File: src/rtl/shift_pkg.sv
// Shared encodings for the universal shift register.
// Holds the mode opcodes, FSM state encoding and a mode classifier.
package shift_pkg;

    localparam logic [2:0] MODE_HOLD = 3'd0;
    localparam logic [2:0] MODE_SHL  = 3'd1;
    localparam logic [2:0] MODE_SHR  = 3'd2;
    localparam logic [2:0] MODE_ROL  = 3'd3;
    localparam logic [2:0] MODE_ROR  = 3'd4;
    localparam logic [2:0] MODE_LOAD = 3'd5;

    localparam logic ST_IDLE = 1'b0;
    localparam logic ST_RUN  = 1'b1;

    typedef enum logic {
        IDLE = ST_IDLE,
        RUN  = ST_RUN
    } state_e;

    function automatic logic is_shift(input logic [2:0] m);
        return (m == MODE_SHL) || (m == MODE_SHR) ||
               (m == MODE_ROL) || (m == MODE_ROR);
    endfunction

endpackage

File: src/rtl/shift_cnt.sv
// Remaining-shift down-counter.
// Ports: load/init preload, dec steps down, value remaining, last when 1 left.
module shift_cnt #(
    parameter int W = 4
) (
    input  logic         clk,
    input  logic         rst,
    input  logic         load,
    input  logic         dec,
    input  logic [W-1:0] init,
    output logic [W-1:0] value,
    output logic         last
);

    always_ff @(posedge clk or posedge rst) begin
        if (rst) begin
            value <= '0;
        end else if (load) begin
            value <= init;
        end else if (dec && (value != '0)) begin
            value <= value - W'(1);
        end
    end

    assign last = (value == W'(1));

endmodule

File: src/rtl/param_universal_shift_register.sv
// Universal shift register: hold, shift, rotate, load with counted shifts.
// Ports: clk, rst, start/mode/count/pdata/sin in; q, sout, busy, done out.
module param_universal_shift_register
    import shift_pkg::*;
#(
    parameter int WIDTH = 8,
    parameter int CNT_W = $clog2(WIDTH + 1)
) (
    input  logic             clk,
    input  logic             rst,
    input  logic             start,
    input  logic [2:0]       mode,
    input  logic [CNT_W-1:0] count,
    input  logic [WIDTH-1:0] pdata,
    input  logic             sin,
    output logic [WIDTH-1:0] q,
    output logic             sout,
    output logic             busy,
    output logic             done
);

    state_e           state;
    state_e           state_nx;
    logic [2:0]       mode_q;
    logic             dir_left;
    logic             accept;
    logic             go_run;
    logic             shift_en;
    logic [CNT_W-1:0] cnt_value;
    logic             cnt_last;
    logic [WIDTH-1:0] q_shifted;

    assign accept = (state == IDLE) && start;
    assign go_run = accept && is_shift(mode) && (count != '0);

    // Guarding on a non-zero count keeps q frozen if RUN were ever
    // entered with nothing left to do.
    assign shift_en = (state == RUN) && (cnt_value != '0);

    shift_cnt #(
        .W(CNT_W)
    ) u_cnt (
        .clk  (clk),
        .rst  (rst),
        .load (go_run),
        .dec  (state == RUN),
        .init (count),
        .value(cnt_value),
        .last (cnt_last)
    );

    always_comb begin
        state_nx = state;
        unique case (state)
            IDLE: if (go_run) state_nx = RUN;
            RUN:  if (cnt_last) state_nx = IDLE;
            default: state_nx = IDLE;
        endcase
    end

    always_ff @(posedge clk or posedge rst) begin
        if (rst) begin
            state <= IDLE;
        end else begin
            state <= state_nx;
        end
    end

    always_comb begin
        q_shifted = q;
        unique case (mode_q)
            MODE_SHL: q_shifted = {q[WIDTH-2:0], sin};
            MODE_SHR: q_shifted = {sin, q[WIDTH-1:1]};
            MODE_ROL: q_shifted = {q[WIDTH-2:0], q[WIDTH-1]};
            MODE_ROR: q_shifted = {q[0], q[WIDTH-1:1]};
            default:  q_shifted = q;
        endcase
    end

    always_ff @(posedge clk or posedge rst) begin
        if (rst) begin
            q        <= '0;
            mode_q   <= MODE_HOLD;
            dir_left <= 1'b1;
            done     <= 1'b0;
        end else begin
            // Immediate commands finish on acceptance; shifts on the last edge.
            done <= (accept && !go_run) || ((state == RUN) && cnt_last);
            if (accept) begin
                mode_q <= mode;
                if (mode == MODE_SHL || mode == MODE_ROL) begin
                    dir_left <= 1'b1;
                end else if (mode == MODE_SHR || mode == MODE_ROR) begin
                    dir_left <= 1'b0;
                end
                if (mode == MODE_LOAD) begin
                    q <= pdata;
                end
            end else if (shift_en) begin
                q <= q_shifted;
            end
        end
    end

    assign busy = (state == RUN);
    assign sout = dir_left ? q[WIDTH-1] : q[0];

endmodule

File: config.mk
export PLATFORM = asap7
export DESIGN_NAME = param_universal_shift_register
export DESIGN_NICKNAME = d
export VERILOG_FILES = /design/src/rtl/shift_pkg.sv /design/src/rtl/shift_cnt.sv /design/src/rtl/param_universal_shift_register.sv
export SDC_FILE = /design/constraint.sdc
export NUM_CORES = 1
export LEC_CHECK = 0
export BUFFER_PORTS_ARGS = -buffer_cell BUFx2_ASAP7_75t_R
export CORE_ASPECT_RATIO = 1.4
export CORE_UTILIZATION = 50
export CORNER = TC
export DETAILED_ROUTE_END_ITERATION = 10
export PLACE_DENSITY = 0.87
export SLEW_MARGIN = 10
export SYNTH_ARGS = -nofsm -noshare
export SYNTH_HDL_FRONTEND = slang
export SYNTH_SLANG_ARGS = --single-unit
File: constraint.sdc
# times in ps, capacitances in fF
create_clock -name clk -period 340 [get_ports clk]
set_input_delay 68 -clock clk [delete_from_list [all_inputs] [get_ports clk]]
set_output_delay 68 -clock clk [all_outputs]
set_load 5 [all_outputs]
; ---- Yosys cells after proc, flatten, opt, wreduce, memory -nomap -nowiden
; Cells that the tools add are included.
[op_classes]
add_sub_neg = 1
mul = 0
n_div = 0
n_lt_le_gt_ge = 0
n_eq_ne = 11
shifts = 0
mux = 12
n_bitwise = 1
reduce_logical = 21
[ops]
columns = op, n
row1 = $pmux 8 s4, 1
row2 = $mux 8, 3
row3 = $eq 3x2->1 const B, 4
row4 = $eq 3x3->1 const B, 3
row5 = $mux 4, 2
row6 = $reduce_bool 4->1, 2
row7 = $eq 3x1->1 const B, 2
row8 = $logic_and 1x1->1, 6
row9 = $logic_or 1x1->1, 6
row10 = $reduce_bool 2->1, 3
row11 = $mux 1, 5
row12 = $reduce_bool 5->1, 1
row13 = $eq 4x1->1 const B, 1
row14 = $sub 4x1->4 const B, 1
row15 = $reduce_and 3->1, 1
row16 = $ne 2x1->1 const B, 1
row17 = $pmux 1 s2, 1
row18 = $reduce_and 2->1, 1
row19 = $logic_not 1->1, 1
row20 = $not 1->1, 1
[word_totals]
regBits = 18
latchBits = 0
ramBits = 0
mem_bits_ro = 0
input_bits = 19
out_inout_bits = 11
elab_cells = 52
mem_count = 0

; ---- Longest topological paths before layout
; Gate-level depths: netlist (run 1).
[depth]
ltp_word = 9
mapped_depth = 7
mapped_depth_nobuf = 5

; ---- Cells and area by module
; Synthesis (run 1) repeated with hierarchy kept, for this count alone.
[hier_totals]
cells_unflattened = 130
area_unflattened_um2 = 17.321
[by_module_without_submodules]
columns = module, n_inst, cells_each, area_per_inst_um2, seq_area_each_um2
row1 = param_universal_shift_register, 1, 101, 13.443, 5.307
row2 = shift_cnt, 1, 29, 3.878, 1.516

; ---- Worst setup path before layout (run 1)
; OpenSTA, ideal clock, no wires.
[synth_path]
path_type = flip-flop to flip-flop
from = reg mode_q[1]
to = reg q[0]
setup_ps = 19.0
arrival_time_ps = 238.0
required_time_ps = 321.0
slack_ps = 82.9
stages_incl_launch_ff = 7
path_buffers = 1
cell_sequence = DFFASRHQNx1 > AND2x2 > XNOR2x1 > OA33x2 > BUFx12f > AOI21x1 > AO22x2
[synth_between]
elab_chain_cells = 4
elab_cells_between_ends = 9
classes_between = 4 x eq/ne / 3 x mux / 2 x reduce/logical
[synth_rtl]
columns = item, line_no
row1 = from (decl), param_universal_shift_register.sv:24  ; logic [2:0] mode_q;
row2 = from (signal assigned), param_universal_shift_register.sv:90  ; mode_q <= mode;
row3 = $eq 3x3->1 (tied with other cells), param_universal_shift_register.sv:71  ; unique case (mode_q)
row4 = $pmux 8 s4, param_universal_shift_register.sv:71
row5 = $mux 8, param_universal_shift_register.sv:99  ; end else if (shift_en) begin
row6 = $mux 8, param_universal_shift_register.sv:89  ; if (accept) begin
row7 = to (signal assigned), param_universal_shift_register.sv:97  ; q <= pdata;
row8 = to (signal assigned), param_universal_shift_register.sv:100  ; q <= q_shifted;
row9 = to (decl), param_universal_shift_register.sv:16  ; output logic [WIDTH-1:0] q,
; Several ways; a longest one is shown, not always the timed one. The select of a mux whose other input is x is not followed.
; A chain may end at the register's enable or synchronous reset.

; ---- Worst setup path in the final report (run 1)
[layout_path]
from = reg state (netlist: busy)
to = reg q[3]
[layout_between]
elab_chain_cells = 4
elab_cells_between_ends = 8
classes_between = 1 x eq/ne / 1 x mux / 1 x bitwise / 5 x reduce/logical
[layout_rtl]
columns = item, line_no
row1 = from (decl), param_universal_shift_register.sv:22  ; state_e state;
row2 = from (signal assigned), param_universal_shift_register.sv:65  ; state <= state_nx;
row3 = $not 1->1, --
row4 = $logic_and 1x1->1, param_universal_shift_register.sv:33  ; assign accept = (state == IDLE) && start;
row5 = $reduce_bool 5->1 (no source line) (tied with other cells), --
row6 = $reduce_and 3->1 (no source line), --
; Several ways; a longest one is shown, not always the timed one.

==> results.tsv, run 1 <==
metric	value	unit
outcome	complete, no violations	
M4 WL	28	µm
Layout area overhead	23.35	%
Least-Margin Pin Slew	156.8	ps
initial DRC count	37	
DR pass1 iterations	2	
GRT overflow	0	
Crit Path Category	flop to flop	
Layout fillers	207	
Setup TNS	0	ps
Final Hold Fails	0	
Synth area leaders	DFFASRHQNx1 40%, AO21x1 7.2%, OA21x2 7.2%, NAND2x1 5.7%, INVx1 4.6%	
Slowest Stage Delay on Critical Path	89	ps
Antenna Cells	0	
Die Wd	6.925	µm
Final Power	0.4776	mW
Vias/cell	5.886	
VDD IR max	7242	µV
DRC	0	
endpoint kind of the worst setup timing path	flop	
count of different cell masters after synthesis	29	
DRT antenna net count	0	
Core Util, Final	63.87	%
Clk pwr share	5.8	%
layout net count	191	
worst skew pair latency	45	ps
top-area cell type share of the netlist area	40.17	%
max-cap violation count	0	
Routed M2 length	114	µm
area of the core	32.81	µm²
PostCTS Resize Cnt	0	
crit path from	busy	
Buf/Inv on CP	0	
Worst Path Arrival	311	ps
H-tree depth	1	
vias in the first global route	1278	
# hold bufs at CTS	0	
fin crit period	281.9	ps
first-pass GRT wire length	556	µm
part of the Yosys area used for sequential elements	40.17	%
cell at the slowest stage of the critical path	DFFASRHQNx1	
RSZ-0062 raised after global routing	no	
largest net degree at the start of global routing	19	
Post-Syn Area	16.99	µm²
hold crit path type	primary input to flop	
HPWL after detailed placement	264.8	µm
IO Count	30	
dpl cells	217	
Tcrit/Tclk final	82.90	%
# Post-CTS Setup Buffers	0	
Hold Crit Start	mode[2]	
Final setup viols	0	
sw power	0.2073	mW
#FFs+latches synth	18	
Post-Route WL	339	µm
CTS tree	done	
internal power	0.2703	mW
Crit path max-delay family	compound AO/OA/AOI/OAI gates	
Pleak	12.99	nW
Port-buffer cells	29	
synth warn	1	
Slew Limit Fails	0	
Reg-to-Reg Start	busy	
die area	61.60	µm²
Post-Syn Instances	124	
Initial Util	51.78	%
critical path, cell by cell	AND2x4 -> NAND2x2 -> OA33x2 -> NAND2x1 -> OA21x2	
Fmax achieved	3548	MHz
Mapped Avg Cell Area	0.1370	µm²
Logic pwr share	63.9	%
CTS buffer count	3	
Routability Congestion	0.5020	
fraction of layout cells with a size suffix above 1	38.24	%
clk buf depth	2	
Die Ht	8.895	µm
switching share of power	43.40	%
skew final	4.146	ps
dominant cell type by area after synthesis	DFFASRHQNx1	
clk sinks	18	
required time worst endpoint	369	ps
Final Non-Filler Cells	220	
clock transition at the registers of the reported paths	31	ps
Power Dens Cells	22790	nW/µm²
routed len/inst	1.541	µm
Worst setup SP type	flop	
slew margin rel.	51.00	%
total global-route track usage	6.978	%
M3 WL	184	µm
row count	25	
CP Max Fanout	16	
Vias	1295	
power share of the sequential group	30.2	%
clock root cell	BUFx2	
[cell usage after synthesis]
cell,instances
XOR2x2,1
BUFx12f,1
BUFx6f,1
NAND2x1,11
BUFx8,1
AND2x2,5
AOI21x1,2
AO21x1,14
NAND2x2,3
OA211x2,6
AND3x1,5
OR4x1,4
BUFx2,1
OA21x2,12
INVx1,18
OR3x1,2
XNOR2x1,1
NOR2x1,2
XNOR2x2,1
OAI21x1,3
DFFASRHQNx1,18
AND4x1,4
AO22x1,1
TIEHIx1,1
AO221x1,1
OA33x2,1
AND2x4,1
OAI22x1,1
AO22x2,2
[final cells by class]
type                            instances  area [µm²]  area share [%]
Inverter                               18      0.7873           3.758
Multi-Input combinational cell         83       8.675           41.41
Tap cell                               50       1.458           6.959
Tie cell                               18      0.7873           3.758
Timing Repair Buffer                   30       2.202           10.51
Sequential cell                        18       6.823           32.57
Clock buffer                            3      0.2187           1.044
[per-stage QoR]
step	hold slack [ps]	worst slack [ps]	instance area, µm²
finish	34.61	58.15	20.95
detailed placement	66.17	64.82	20.73
floorplan	58.87	82.91	17.73
global placement	65.48	70.37	20.73
global route	32.55	50.66	20.95
CTS	34.44	62.01	20.95
[flip-flops by register name, summed over array words and instances, names as in the netlist]
signal	flops
busy	1
dir_left	1
done	1
mode_q	3
q	8
u_cnt.value	4
[final timing paths]
| check | end | slack (ps) | cells past startpoint |
|---|---|---|---|
| setup / recovery | q[3] | 58 | 5 |
| hold / removal | dir_left | 35 | 2 |
| setup reg to reg | q[3] | 58 | 5 |
| hold reg to reg | dir_left | 65 | 1 |
| max in group asynchronous | dir_left | 216 | 2 |
| min in group asynchronous | q[4] | 55 | 2 |
[cells in the final DEF, fill, tap and decap left out]
master and count:
AO21x1 14, XNOR2x1 1, AO22x1 1, XNOR2x2 1
AO22x2 2, INVx1 18, OR4x1 4, OA211x2 6
XOR2x2 1, AND3x1 5, AND4x1 4, OA21x2 12
AND2x4 1, OAI22x1 1, NAND2x2 3, AND2x2 5
AOI21x1 2, BUFx3 1, AO221x1 1, NOR2x1 2
DFFASRHQNx1 18, OA33x2 1, TIEHIx1 18, OR3x1 2
OAI21x1 3, BUFx2 32, NAND2x1 11
[kinds of logic after synthesis]
logic type / synth area share (%)
xor gates and xnor gates: 2.918
buffers and inverters: 8.498
AOI/OAI and AO/OA: 27.04
other: 0.2575
DFF: 40.17
and+or+nand+nor: 21.12
[per-layer routing]
metal  GRT usage, %  share of wire (%)  vias up
M1                -                  -      502
M2            14.07                 34      693
M3            15.12                 54       85
M4            2.063                8.3       15
M5            2.488                3.5        0
M6                0                  0        0
M7                0                  0        -
[power groups by stage]
| stage | clock [mW] | combinational [mW] | sequential (mW) |
|---|---|---|---|
| final | 0.0279 | 0.305 | 0.144 |
| after global routing | 0.0294 | 0.318 | 0.147 |
| after CTS | 0.0280 | 0.306 | 0.144 |
| after detailed placement | 0 | 0.304 | 0.146 |
| after global placement | 0 | 0.300 | 0.145 |
| after floorplan | 0 | 0.280 | 0.140 |
Power figures use the tool's default switching activity.
==> inputs of run 2 (changes only) <==
Settings changed: CORE_UTILIZATION 50 to 49, PLACE_DENSITY 0.87 to 0.88.
Clock period 340 ps to 228 ps, I/O delays scaled along.
==> run 2 against run 1 <==
Against the previous run: the flow now finishes with violations (negative setup slack); worst hold slack worse by 24 ps; utilization rose by 5.3 points; global-route usage rose by 0.51 points; count of clock-buffer cells in the layout stayed put; clock power grew 46%; critical endpoint is now q[4]; largest cell class unchanged.
==> results.tsv, run 2 (synthesized netlist as in run 1, its figures left out) <==
metric	value	unit
Place WS	-16.29	ps
endpoint kind of the worst setup timing path	flop	
row count	25	
cell at the slowest stage of the critical path	DFFASRHQNx1	
Final Hold Fails	0	
register with the most flip-flops	q	
Post-Route WL	359	µm
IO Count	30	
Worst setup SP type	flop	
CTS buffer count	3	
slew margin rel.	69.22	%
DR pass1 iterations	2	
commonest non-fill, non-tap cell in the layout	BUFx2	
Slowest Stage Delay on Critical Path	67	ps
M2 GRT Util	12.89	%
layout net count	211	
Crit Path Category	flop to flop	
clk buf depth	2	
Worst Path Arrival	275	ps
largest net degree at the start of global routing	13	
Final Power	0.8070	mW
CP Max Fanout	12	
DRT antenna net count	0	
Slew Limit Fails	0	
CTS tree	done	
Die Wd	6.975	µm
max reg flops	8	
required time worst endpoint	257	ps
total global-route track usage	7.490	%
H-tree depth	1	
skew final	3.729	ps
Antenna Cells	0	
die area	62.53	µm²
GRT Max-Usage Layer	M3	
worst skew pair latency	45	ps
Port-buffer cells	29	
area of the core	33.17	µm²
vias in the first global route	1419	
fraction of layout cells with a size suffix above 1	45.79	%
clock transition at the registers of the reported paths	29	ps
HPWL after detailed placement	288.8	µm
clk sinks	18	
Die Ht	8.965	µm
grt M3 use	17.64	%
Core Util, Final	69.14	%
M4 Track Usage GR	2.576	%
Layout area overhead	35.02	%
max-cap violation count	0	
fin crit period	246.6	ps
first-pass GRT wire length	593	µm
Pleak	15.82	nW
most frequent cells in the layout	30 x BUFx2, 20 x BUFx3, 18 x DFFASRHQNx1, 18 x TIEHIx1, 16 x INVx1	
Fmax achieved	4056	MHz
Vias	1380	
critical path, cell by cell	AND2x2 -> XNOR2x1 -> OA33x2 -> BUFx6f -> NAND2x1 -> OA21x2	
DRC	0	
hold crit path type	primary input to flop	
outcome	complete, but fails checks	
Least-Margin Pin Slew	98.51	ps
Routability Congestion	0.5153	
Tcrit/Tclk final	108.1	%
Vias/cell	5.750	
Power Dens Cells	35190	nW/µm²
failing checks	negative setup slack	
GRT overflow	0	
routed len/inst	1.496	µm
min setup slack post-route	-18.56	ps
clock root cell	BUFx2	
initial DRC count	24	
VDD IR max	15360	µV
Initial Util	51.21	%
Largest regs	q (8), u_cnt.value (4), mode_q (3)	
RSZ-0062 raised after global routing	yes	
Final setup viols	8	
-- run 2: cell types whose count changed in the layout (fill, tap and decap cells not counted) --
cell,previous run,this run
INVx2,0,2
BUFx6f,0,3
INVx1,18,16
BUFx3,1,20
BUFx2,32,30
-- run 2: per-stage QoR --
| stage | setup TNS, ps | instances | hold slack (ps) | instance area [µm²] |
|---|---|---|---|---|
| after floorplan | -225.1 | 141 | 41.29 | 17.73 |
| after global placement | -70.09 | 231 | 63.77 | 22.02 |
| final | -119.3 | 240 | 10.26 | 22.93 |
| after CTS | -65.30 | 239 | 10.78 | 22.77 |
| after detailed placement | -115.1 | 231 | 64.34 | 22.02 |
| after global routing | -153.8 | 240 | 9.494 | 22.93 |
-- run 2: power breakdown --
group          switching, mW  internal, mW
logic                  0.269         0.298
registers             0.0331         0.166
clock network         0.0271        0.0138
-- run 2: metal layers --
layer | wire length [µm] | vias to the layer above
M5 | 12 | 0
M7 | 0 | -
M2 | 115 | 748
M4 | 29 | 15
M1 | - | 542
M6 | 0 | 0
M3 | 202 | 75
-- run 2: path summary, 6_finish.rpt --
kind / start / slack (ps) / to / cells after the start
max: mode_q[1] / -19 / q[4] / 6
min: mode[2] / 10 / dir_left / 2
max reg2reg: mode_q[1] / -19 / q[4] / 6
min reg2reg: q[6] / 70 / q[6] / 2
max in group asynchronous: rst / 142 / busy / 3
min in group asynchronous: rst / 17 / q[4] / 2
-- run 2: final cells by class --
class	count	area (µm²)
flip-flops and latches	18	6.823
clock buffers	3	0.2187
well taps	50	1.458
inverters	18	0.8165
fillers	187	10.24
tie cells	18	0.7873
repair buffers	50	4.155
multi-input cells	83	8.675
-- run 2: what timing repair did --
| action | CTS | global route |
|---|---|---|
| hold endpoints to repair | 0 | 0 |
| hold buffers | 0 | 0 |
| gates resized for setup | 3 | 3 |
| pin swaps | 1 | 1 |
| endpoints found under the setup margin | 10 | 10 |
| setup buffers | 5 | 1 |
-- run 2: critical path, delay by kind of cell, from the launching register on --
kind,cells,cell delay (ps)
xor gates and xnor gates,1,21
DFF,1,67
buffers and inverters,1,26
AOI/OAI and AO/OA,2,69
and+or+nand+nor,2,44
